[src/rtl/tnn_pkg.sv]
// Shared types and default widths for the ternary-neuron accumulator slice.
package tnn_pkg;

  localparam int unsigned CNT_W_DEFAULT   = 5;
  localparam int unsigned ACC_W_DEFAULT   = 10;
  localparam int unsigned CHUNK_W_DEFAULT = 5;

  typedef enum logic [1:0] {
    ACT_ZERO = 2'b00,
    ACT_POS  = 2'b01,
    ACT_NEG  = 2'b11
  } act_t;

  typedef enum logic [1:0] {
    S_IDLE,
    S_ACC,
    S_OUT
  } state_t;

endpackage

[src/rtl/tnn_ternary_neuron_acc_if.sv]
// Chunk-in / result-out handshake bundle for the ternary-neuron accumulator.
interface tnn_ternary_neuron_acc_if
  import tnn_pkg::*;
#(
  parameter int unsigned CNT_W   = CNT_W_DEFAULT,
  parameter int unsigned ACC_W   = ACC_W_DEFAULT,
  parameter int unsigned CHUNK_W = CHUNK_W_DEFAULT
) ();

  logic                      in_valid;
  logic                      in_ready;
  logic        [CNT_W-1:0]   in_pos;
  logic        [CNT_W-1:0]   in_neg;
  logic                      in_last;
  logic signed [ACC_W-1:0]   thr_hi;
  logic signed [ACC_W-1:0]   thr_lo;
  logic                      out_valid;
  logic                      out_ready;
  act_t                      out_act;
  logic signed [ACC_W-1:0]   out_sum;
  logic        [CHUNK_W-1:0] out_chunks;
  logic                      out_ovf;

  modport master (
    output in_valid, in_pos, in_neg, in_last, thr_hi, thr_lo, out_ready,
    input  in_ready, out_valid, out_act, out_sum, out_chunks, out_ovf
  );

  modport slave (
    input  in_valid, in_pos, in_neg, in_last, thr_hi, thr_lo, out_ready,
    output in_ready, out_valid, out_act, out_sum, out_chunks, out_ovf
  );

endinterface

[src/rtl/tnn_ternary_cmp.sv]
// Signed two-threshold comparator mapping a neuron sum to a ternary activation.
module tnn_ternary_cmp
  import tnn_pkg::*;
#(
  parameter int unsigned ACC_W = ACC_W_DEFAULT
) (
  input  logic [ACC_W-1:0] sum,
  input  logic [ACC_W-1:0] thr_hi,
  input  logic [ACC_W-1:0] thr_lo,
  output act_t             act
);

  // Upper threshold is tested first so an inverted band resolves to +1.
  always_comb begin
    act = ACT_ZERO;
    if ($signed(sum) >= $signed(thr_hi)) begin
      act = ACT_POS;
    end else if ($signed(sum) <= $signed(thr_lo)) begin
      act = ACT_NEG;
    end
  end

endmodule

[src/rtl/tnn_ternary_neuron_acc.sv]
// Accumulates per-chunk (pos - neg) popcounts and emits a thresholded ternary activation.
// Define TNN_ACC_SAT_EN for a saturating accumulator; default build wraps.
module tnn_ternary_neuron_acc
  import tnn_pkg::*;
#(
  parameter int unsigned CNT_W   = CNT_W_DEFAULT,
  parameter int unsigned ACC_W   = ACC_W_DEFAULT,
  parameter int unsigned CHUNK_W = CHUNK_W_DEFAULT
) (
  input logic                     clk,
  input logic                     rst,
  tnn_ternary_neuron_acc_if.slave bus
);

  state_t               state_q;
  logic [ACC_W-1:0]     acc_q;
  logic [CHUNK_W-1:0]   cnt_q;
  logic                 ovf_q;
  logic                 in_ready_q;
  logic                 out_valid_q;
  act_t                 out_act_q;
  logic [ACC_W-1:0]     out_sum_q;
  logic [CHUNK_W-1:0]   out_chunks_q;
  logic                 out_ovf_q;

  logic [CNT_W:0]       diff;
  logic [ACC_W-1:0]     delta;
  logic [ACC_W-1:0]     acc_in;
  logic [ACC_W:0]       sum_wide;
  logic [ACC_W-1:0]     sum_next;
  logic                 add_ovf;
  logic                 accept;
  logic                 cnt_wrap;
  act_t                 act_next;

`ifdef TNN_ACC_SAT_EN
  localparam logic [ACC_W-1:0] SumMax = {1'b0, {(ACC_W-1){1'b1}}};
  localparam logic [ACC_W-1:0] SumMin = {1'b1, {(ACC_W-1){1'b0}}};
`endif

  // One guard bit exposes signed overflow as a mismatch of the top two bits.
  always_comb begin
    diff     = {1'b0, bus.in_pos} - {1'b0, bus.in_neg};
    delta    = {{(ACC_W-CNT_W-1){diff[CNT_W]}}, diff};
    acc_in   = (state_q == S_IDLE) ? '0 : acc_q;
    sum_wide = {acc_in[ACC_W-1], acc_in} + {delta[ACC_W-1], delta};
    add_ovf  = sum_wide[ACC_W] ^ sum_wide[ACC_W-1];
`ifdef TNN_ACC_SAT_EN
    if (add_ovf) begin
      sum_next = sum_wide[ACC_W] ? SumMin : SumMax;
    end else begin
      sum_next = sum_wide[ACC_W-1:0];
    end
`else
    sum_next = sum_wide[ACC_W-1:0];
`endif
    accept   = bus.in_valid & in_ready_q;
    cnt_wrap = ~bus.in_last & (cnt_q == '1);
  end

  tnn_ternary_cmp #(
    .ACC_W (ACC_W)
  ) u_cmp (
    .sum    (sum_next),
    .thr_hi (bus.thr_hi),
    .thr_lo (bus.thr_lo),
    .act    (act_next)
  );

  always_ff @(posedge clk) begin
    if (rst) begin
      state_q      <= S_IDLE;
      acc_q        <= '0;
      cnt_q        <= '0;
      ovf_q        <= 1'b0;
      in_ready_q   <= 1'b1;
      out_valid_q  <= 1'b0;
      out_act_q    <= ACT_ZERO;
      out_sum_q    <= '0;
      out_chunks_q <= '0;
      out_ovf_q    <= 1'b0;
    end else begin
      unique case (state_q)
        S_IDLE, S_ACC: begin
          if (accept) begin
            if (bus.in_last) begin
              out_sum_q    <= sum_next;
              out_act_q    <= act_next;
              out_chunks_q <= cnt_q;
              out_ovf_q    <= ovf_q | add_ovf;
              out_valid_q  <= 1'b1;
              in_ready_q   <= 1'b0;
              state_q      <= S_OUT;
            end else begin
              acc_q   <= sum_next;
              cnt_q   <= cnt_q + CHUNK_W'(1);
              ovf_q   <= ovf_q | add_ovf | cnt_wrap;
              state_q <= S_ACC;
            end
          end
        end
        S_OUT: begin
          if (bus.out_ready) begin
            out_valid_q <= 1'b0;
            in_ready_q  <= 1'b1;
            acc_q       <= '0;
            cnt_q       <= '0;
            ovf_q       <= 1'b0;
            state_q     <= S_IDLE;
          end
        end
        default: state_q <= S_IDLE;
      endcase
    end
  end

  assign bus.in_ready   = in_ready_q;
  assign bus.out_valid  = out_valid_q;
  assign bus.out_act    = out_act_q;
  assign bus.out_sum    = out_sum_q;
  assign bus.out_chunks = out_chunks_q;
  assign bus.out_ovf    = out_ovf_q;

endmodule

[src/flat_wrapper.sv]
// flat-port wrapper written by rule: the top's interface ports become plain ports
module tnn_ternary_neuron_acc_flat import tnn_pkg::*;
#(
  parameter int unsigned CNT_W   = CNT_W_DEFAULT,
  parameter int unsigned ACC_W   = ACC_W_DEFAULT,
  parameter int unsigned CHUNK_W = CHUNK_W_DEFAULT
)
  (clk, rst, bus_in_valid, bus_in_pos, bus_in_neg, bus_in_last, bus_thr_hi, bus_thr_lo, bus_out_ready, bus_in_ready, bus_out_valid, bus_out_act, bus_out_sum, bus_out_chunks, bus_out_ovf);
  tnn_ternary_neuron_acc_if #(.CNT_W(CNT_W), .ACC_W(ACC_W), .CHUNK_W(CHUNK_W)) bus_i ();
  input logic clk;
  input logic rst;
  input wire logic [$bits(bus_i.in_valid)-1:0] bus_in_valid;
  input wire logic [$bits(bus_i.in_pos)-1:0] bus_in_pos;
  input wire logic [$bits(bus_i.in_neg)-1:0] bus_in_neg;
  input wire logic [$bits(bus_i.in_last)-1:0] bus_in_last;
  input wire logic [$bits(bus_i.thr_hi)-1:0] bus_thr_hi;
  input wire logic [$bits(bus_i.thr_lo)-1:0] bus_thr_lo;
  input wire logic [$bits(bus_i.out_ready)-1:0] bus_out_ready;
  output wire logic [$bits(bus_i.in_ready)-1:0] bus_in_ready;
  output wire logic [$bits(bus_i.out_valid)-1:0] bus_out_valid;
  output wire logic [$bits(bus_i.out_act)-1:0] bus_out_act;
  output wire logic [$bits(bus_i.out_sum)-1:0] bus_out_sum;
  output wire logic [$bits(bus_i.out_chunks)-1:0] bus_out_chunks;
  output wire logic [$bits(bus_i.out_ovf)-1:0] bus_out_ovf;
  assign bus_i.in_valid = bus_in_valid;
  assign bus_i.in_pos = bus_in_pos;
  assign bus_i.in_neg = bus_in_neg;
  assign bus_i.in_last = bus_in_last;
  assign bus_i.thr_hi = bus_thr_hi;
  assign bus_i.thr_lo = bus_thr_lo;
  assign bus_i.out_ready = bus_out_ready;
  assign bus_in_ready = bus_i.in_ready;
  assign bus_out_valid = bus_i.out_valid;
  assign bus_out_act = bus_i.out_act;
  assign bus_out_sum = bus_i.out_sum;
  assign bus_out_chunks = bus_i.out_chunks;
  assign bus_out_ovf = bus_i.out_ovf;
  tnn_ternary_neuron_acc #(.CNT_W(CNT_W), .ACC_W(ACC_W), .CHUNK_W(CHUNK_W)) u_core (.clk(clk), .rst(rst), .bus(bus_i));
endmodule
[config.mk]
export PLATFORM = asap7
export DESIGN_NAME = tnn_ternary_neuron_acc_flat
export DESIGN_NICKNAME = d
export VERILOG_FILES = /design/src/rtl/tnn_pkg.sv /design/src/rtl/tnn_ternary_neuron_acc_if.sv /design/src/rtl/tnn_ternary_cmp.sv /design/src/rtl/tnn_ternary_neuron_acc.sv /design/src/flat_wrapper.sv
export SDC_FILE = /design/constraint.sdc
export NUM_CORES = 1
export LEC_CHECK = 0
export BUFFER_PORTS_ARGS = -buffer_cell BUFx2_ASAP7_75t_R
export CAP_MARGIN = 20
export CORE_ASPECT_RATIO = 0.75
export CORE_MARGIN = 1
export CORE_UTILIZATION = 63
export CORNER = WC
export DETAILED_ROUTE_END_ITERATION = 10
export PLACE_DENSITY = 0.95
export SLEW_MARGIN = 10
export SYNTH_ARGS = -nofsm -noshare
export SYNTH_HDL_FRONTEND = slang
export SYNTH_HIERARCHICAL = 1
export SYNTH_MINIMUM_KEEP_SIZE = 0
export SYNTH_SLANG_ARGS = --single-unit
export TNS_END_PERCENT = 100
[constraint.sdc]
# times in ps, capacitances in fF
create_clock -name clk -period 2250 [get_ports clk]
set_input_delay 450 -clock clk [delete_from_list [all_inputs] [get_ports clk]]
set_output_delay 450 -clock clk [all_outputs]
set_load 5 [all_outputs]
==> metrics.md, run 1 <==
| Metric | Value |
|---|---|
| M2 WL | `361 um` |
| M4 routed WL | `106 um` |
| Highest clock rate | `0.738 GHz` |
| Maximum vdd drop | `0.617 mV` |
| Via density per instance | `7.51` |
| Max Cap Viol | `0` |
| Mapped Nets | `464` |
| # DRC | `0` |
| Number of global-route vias before repair | `3,438` |
| Worst Setup Start Kind | `input port` |
| Total CTS buffers | `5` |
| Core footprint | `77.2 um2` |
| Post-Route Utilization | `0.697` |
| Proportion of layout cells with a drive suffix above 1 | `0.402` |
| Clock slew at reported path FFs | `56 ps` |
| First-pass GRT wire length | `1560 um` |
| Hold crit path type | `flip-flop to flip-flop` |
| Synth warn | `34` |
| CP max FO | `7` |
| Final GP Congestion | `0.559` |
| CTS tree | `done` |
| Die H | `9.69 um` |
| H-tree depth | `2` |
| Setup violators final | `0` |
| Pins Over Slew Limit | `0` |
| Num ports | `55` |
| Area occupied by multi-input gates | `32.9 um2` |
| Root Buffer | `BUFx2` |
| Slew HR | `0.386` |
| Skew final | `7.20 ps` |
| Final worst slack | `895 ps` |
| Final antenna diode count | `0` |
| FP Rows | `28` |
| Initial DRC Count | `119` |
| Kind of critical path | `input port to flip-flop` |
| WL M3 | `488 um` |
| Critical path data required time | `2327 ps` |
| RSZ-0062 raised after global routing | `no` |
| WL per Instance | `1.95 um` |
| Worst Setup End Kind | `flip-flop` |
| Worst-Skew Late Latency | `80 ps` |
| Total gr overflow | `0` |
| Setup TNS | `0 ps` |
| Worst EP arrival | `1432 ps` |
| Post-CTS Resized | `0` |
| Hold_ws | `93.8 ps` |
| Hold Vio Cnt, Final | `0` |
| Die area | `119 um2` |
| CTS Hold Buffers Added | `0` |
| Worst Tran Pin Value | `197 ps` |
| Total Wirelength | `996 um` |
| ANT nets after route | `0` |
| Yosys cell types | `39` |
| Tcrit/Tclk final | `0.602` |
| FF+latch area | `11.1 um2` |
| Syn avg cell area | `0.116 um2` |
| Post-synthesis sequential area ratio | `0.223` |
| Post-CTS setup buffer count | `0` |
| FF+latch count, synth | `38` |
| Post-Syn Area | `49.6 um2` |
| Post-Place Worst Slack | `814 ps` |
| Pwr dens | `1020 mW/mm2` |
| HPWL Detailed | `788 um` |
| Tmin final | `1355 ps` |
| Area Growth Syn to Fin | `8.35%` |
| I/O Buffers | `54` |
| P_leak | `621 nW` |
| Starting Density | `0.643` |
| Largest net degree at the start of global routing | `23` |
| Longest Clk Path Bufs | `2` |
| Post-Syn Instances | `426` |
| Num Clock Sinks | `38` |
| Die X | `12.2 um` |
| Drt first pass iters | `4` |
| # fillers | `386` |
| Status | `finished clean` |
| GRT Total Usage | `0.102` |
| Vias | `3,836` |
| Net count, final | `492` |
| FF-to-FF setup slack | `1209 ps` |
-- routing by layer --
layer  share of wire  up-vias  global-route usage
M7                 0        -                   0
M6                 0        0                   0
M5             0.039        0              0.0295
M4              0.11       46              0.0249
M3              0.49      273               0.207
M2              0.36     2043               0.231
M1                 -     1474                   -
-- power by group --
group          internal (mW)  switching (mW)
registers             0.0172         0.00103
clock network        0.00734         0.00535
logic                 0.0112          0.0122
total                 0.0358          0.0186
-- synth_stat cells, drive strengths merged --
master  count  share of area
AO32        4         0.0094
AOI221      2         0.0082
OA211      22          0.052
OA31        2         0.0088
AO22        3         0.0079
NAND2      25          0.044
AO221      10          0.029
NOR3        1         0.0032
OR3        23          0.041
MAJ         8          0.021
OAI22       1         0.0029
NAND3       1         0.0032
AND2       16          0.028
BUF        33          0.051
NOR2       15          0.026
DFFHQN     38           0.22
AND4        7          0.015
OR2        14          0.025
INV        70          0.063
XNOR2      28          0.094
AO211       4          0.019
AO31        4          0.019
AOI211      3          0.011
AND3        9          0.016
AOI22       3         0.0088
FA          3          0.012
AOI21      10          0.024
AO21       32          0.057
OR4         5          0.010
OAI21       4         0.0094
OA21       22          0.045
XOR2        4          0.013
-- layout make-up --
type | count | share of cell area
Timing Repair Buffer | 54 | 0.0732
Sequential cell | 38 | 0.206
Clock buffer | 8 | 0.0209
Inverter | 70 | 0.0578
Tap cell | 56 | 0.0304
Multi-Input combinational cell | 285 | 0.612
-- worst max-delay path, stage by stage --
cell	delay (ps)
BUFx2	30
INVx1	29
AND2x2	41
FAx1	108
FAx1	82
OR2x2	54
AO221x1	60
AND4x1	66
OR3x2	35
AND4x2	64
OA211x2	51
AO211x2	51
INVx1	30
OA21x2	44
AND3x2	30
AO32x1	45
AO31x2	34
AO21x2	37
OR2x2	34
OA211x2	53
-- per-stage QoR --
stage / instances / cell area (um2) / total power, mW
after floorplan: 426 / 49.6 / 0.0394
after global placement: 503 / 52.6 / 0.0423
after detailed placement: 503 / 52.6 / 0.0427
final: 511 / 53.8 / 0.0550
after CTS: 511 / 53.8 / 0.0547
after global routing: 511 / 53.8 / 0.0563
-- path summary, 6_finish.rpt --
| kind | start | endpoint | depth (start not counted) |
|---|---|---|---|
| min reg2reg | u_core/bus.out_ovf | u_core/bus.out_ovf | 1 |
| max reg2reg | u_core/state_q[0] | u_core/bus.out_act[0] | 18 |
| max | bus_in_pos[0] | u_core/bus.out_act[0] | 20 |
| min | u_core/bus.out_ovf | u_core/bus.out_ovf | 1 |
-- cell usage in the layout (no fill, tap or decap), drive strengths merged --
cell type,netlist,final
NOR2,15,15
AO31,4,4
OAI21,4,4
AND2,16,16
OAI22,1,1
AO211,4,4
OR3,23,23
BUF,33,62
NAND2,25,25
XNOR2,28,28
AND3,9,9
AO221,10,10
XOR2,4,4
NOR3,1,1
INV,70,70
AND4,7,7
AO22,3,3
OR2,14,14
OR4,5,5
OA31,2,2
AOI221,2,2
AO21,32,32
MAJ,8,8
AOI22,3,3
AOI211,3,3
OA211,22,22
OA21,22,22
NAND3,1,1
AOI21,10,10
FA,3,3
DFFHQN,38,38
AO32,4,4
-- kinds of logic after synthesis --
group | Yosys count | synth area share
AO/OA/AOI/OAI | 126 | 0.311
AND/OR/NAND/NOR | 116 | 0.212
buffers and inverters | 103 | 0.114
flip-flops | 38 | 0.223
XOR/XNOR | 32 | 0.107
adder cells (fa/ha/maj) | 11 | 0.0335
-- flip-flops by register name, summed over array words and instances (netlist names) --
signal                 cells
u_core/bus.out_chunks      5
u_core/acc_q              10
u_core/bus.out_ovf         1
u_core/bus.in_ready        1
u_core/ovf_q               1
u_core/bus.out_sum        10
u_core/bus.out_valid       1
u_core/bus.out_act         2
u_core/cnt_q               5
u_core/state_q             2
Power figures use the tool's default switching activity.
==> run 2: changes to the inputs <==
--- a/config.mk
+++ b/config.mk
@@ -9,10 +9,10 @@
 export CAP_MARGIN = 20
 export CORE_ASPECT_RATIO = 0.75
 export CORE_MARGIN = 1
-export CORE_UTILIZATION = 63
+export CORE_UTILIZATION = 59
 export CORNER = WC
 export DETAILED_ROUTE_END_ITERATION = 10
-export PLACE_DENSITY = 0.95
+export PLACE_DENSITY = 0.9
 export SLEW_MARGIN = 10
 export SYNTH_ARGS = -nofsm -noshare
 export SYNTH_HDL_FRONTEND = slang
==> constraint.sdc (replaced) <==
# times in ps, capacitances in fF
create_clock -name clk -period 1310 [get_ports clk]
set_input_delay 262 -clock clk [delete_from_list [all_inputs] [get_ports clk]]
set_output_delay 262 -clock clk [all_outputs]
set_load 5 [all_outputs]
==> run 2 against run 1 <==
First-iteration DRC count unchanged. Final area decreased by 0.57%. Utilization decreased by 4.8 points. Power increased by 60%. Clock skew increased by 0.62 ps. Highest routed layer unchanged. Wire length decreased by 1.8%. Count of clock-buffer cells in the layout unchanged. Sequential power increased by 71%. Clock power increased by 24%.
==> metrics.md, run 2 (same netlist as run 1, synthesis figures left out) <==
| Metric | Value |
|---|---|
| Worst Setup Start Kind | `input port` |
| Post-CTS Resized | `0` |
| Post-Place Worst Slack | `69.0 ps` |
| Vias | `3,788` |
| GRT Total Usage | `0.0961` |
| Final GP Congestion | `0.549` |
| Commonest non-fill, non-tap cell in the layout | `INVx1` |
| Root Buffer | `BUFx2` |
| Via density per instance | `7.38` |
| CP max FO | `7` |
| Pwr dens | `1640 mW/mm2` |
| Pins Over Slew Limit | `0` |
| Highest clock rate | `0.859 GHz` |
| Reg power frac | `0.359` |
| Clock slew at reported path FFs | `54 ps` |
| Logic gate share of total power | `0.462` |
| Tmin final | `1165 ps` |
| Post-CTS setup buffer count | `0` |
| Core footprint | `82.4 um2` |
| CTS tree | `done` |
| Switching power total | `0.0311 mW` |
| Area Growth Syn to Fin | `7.73%` |
| Kind of critical path | `input port to flip-flop` |
| Worst EP arrival | `1241 ps` |
| Hold Vio Cnt, Final | `0` |
| H-tree depth | `2` |
| Final antenna diode count | `0` |
| Slew HR | `0.374` |
| P_int | `0.0560 mW` |
| FF+latch area | `11.1 um2` |
| Initial DRC Count | `119` |
| Longest Clk Path Bufs | `2` |
| Tcrit/Tclk final | `0.889` |
| Max Cap Viol | `0` |
| I/O Buffers | `54` |
| Hold crit path type | `flip-flop to flip-flop` |
| Die X | `12.6 um` |
| CTS Hold Buffers Added | `0` |
| Skew final | `7.83 ps` |
| Final worst slack | `145 ps` |
| Total Wirelength | `978 um` |
| Worst Setup End Kind | `flip-flop` |
| Area occupied by multi-input gates | `32.9 um2` |
| RSZ-0062 raised after global routing | `no` |
| Net count, final | `492` |
| Setup TNS | `0 ps` |
| ANT nets after route | `0` |
| Starting Density | `0.602` |
| Most frequent cells in the layout | `67 x INVx1, 60 x BUFx2, 38 x DFFHQNx1, 30 x AO21x1, 25 x NAND2x1` |
| # fillers | `430` |
| HPWL Detailed | `781 um` |
| Num Clock Sinks | `38` |
| Proportion of layout cells with a drive suffix above 1 | `0.402` |
| Clk pwr share | `0.180` |
| Largest net degree at the start of global routing | `23` |
| Worst Tran Pin Value | `200 ps` |
| WL per Instance | `1.91 um` |
| Post-Route Utilization | `0.648` |
| Setup violators final | `0` |
| Status | `finished clean` |
| Number of global-route vias before repair | `3,506` |
| Switching Fraction | `0.355` |
| # DRC | `0` |
| P_leak | `612 nW` |
| Total CTS buffers | `5` |
| Drt first pass iters | `4` |
| FP Rows | `29` |
| Critical path data required time | `1386 ps` |
| Total gr overflow | `0` |
| Die H | `9.94 um` |
| Worst-Skew Late Latency | `79 ps` |
| Maximum vdd drop | `0.993 mV` |
| Num ports | `55` |
| First-pass GRT wire length | `1600 um` |
| Die area | `125 um2` |
[run 2: changes by cell type in the layout (fill, tap and decap cells not counted)]
cell    delta
BUFx2      +1
BUFx24     -1
[run 2: final timing paths]
| path | start | endpoint | slack [ps] | cells past startpoint |
|---|---|---|---|---|
| worst max register to register | u_core/state_q[0] | u_core/bus.out_act[0] | 269 | 18 |
| worst min register to register | u_core/bus.out_ovf | u_core/bus.out_ovf | 96 | 1 |
| worst min-delay path | u_core/bus.out_ovf | u_core/bus.out_ovf | 96 | 1 |
| worst max-delay path | bus_in_pos[0] | u_core/bus.out_act[0] | 145 | 20 |
[run 2: cell type report]
class	count	share of cell area
inverter	70	0.0581
multi-input combinational	285	0.615
tap	58	0.0316
sequential	38	0.207
clock buffer	8	0.0142
timing repair buffer	54	0.0736
[run 2: routing by layer]
metal  global-route usage  wire length (um)  vias up
M1                      -                 -     1477
M2                  0.235               380     2014
M3                  0.186               461      258
M4                 0.0185               103       39
M5                 0.0264                33        0
M6                      0                 0        0
M7                      0                 0        -
[run 2: power by group through the flow]
| stage | clock network (mW) | registers, mW | logic (mW) |
|---|---|---|---|
| 3_3_place_gp | 0 | 0.0326 | 0.0396 |
| 3_5_place_dp | 0 | 0.0326 | 0.0403 |
| 4_1_cts | 0.0158 | 0.0314 | 0.0404 |
| 6_report | 0.0158 | 0.0315 | 0.0405 |
| 2_1_floorplan | 0 | 0.0318 | 0.0354 |
| 5_1_grt | 0.0167 | 0.0316 | 0.0422 |
[run 2: metrics by stage]
stage | power [mW] | instances | hold WS (ps) | cell area, um2
after floorplan | 0.0672 | 426 | 85.9 | 49.6
after global placement | 0.0722 | 505 | 96.0 | 52.7
after detailed placement | 0.0729 | 505 | 96.0 | 52.7
after CTS | 0.0877 | 513 | 96.2 | 53.5
after global routing | 0.0904 | 513 | 98.3 | 53.5
final | 0.0877 | 513 | 95.8 | 53.5
[run 2: worst max-delay path, stage by stage]
cell and delay, ps:
BUFx2 30, INVx1 31, AND2x2 43, FAx1 104, FAx1 79, OR2x2 54, AO221x1 61, AND4x1 67
OR3x2 35, AND4x2 64, OA211x2 52, AO211x2 51, INVx1 30, OA21x2 43, AND3x2 30, AO32x1 45
AO31x2 33, AO21x2 37, OR2x2 34, OA211x2 53
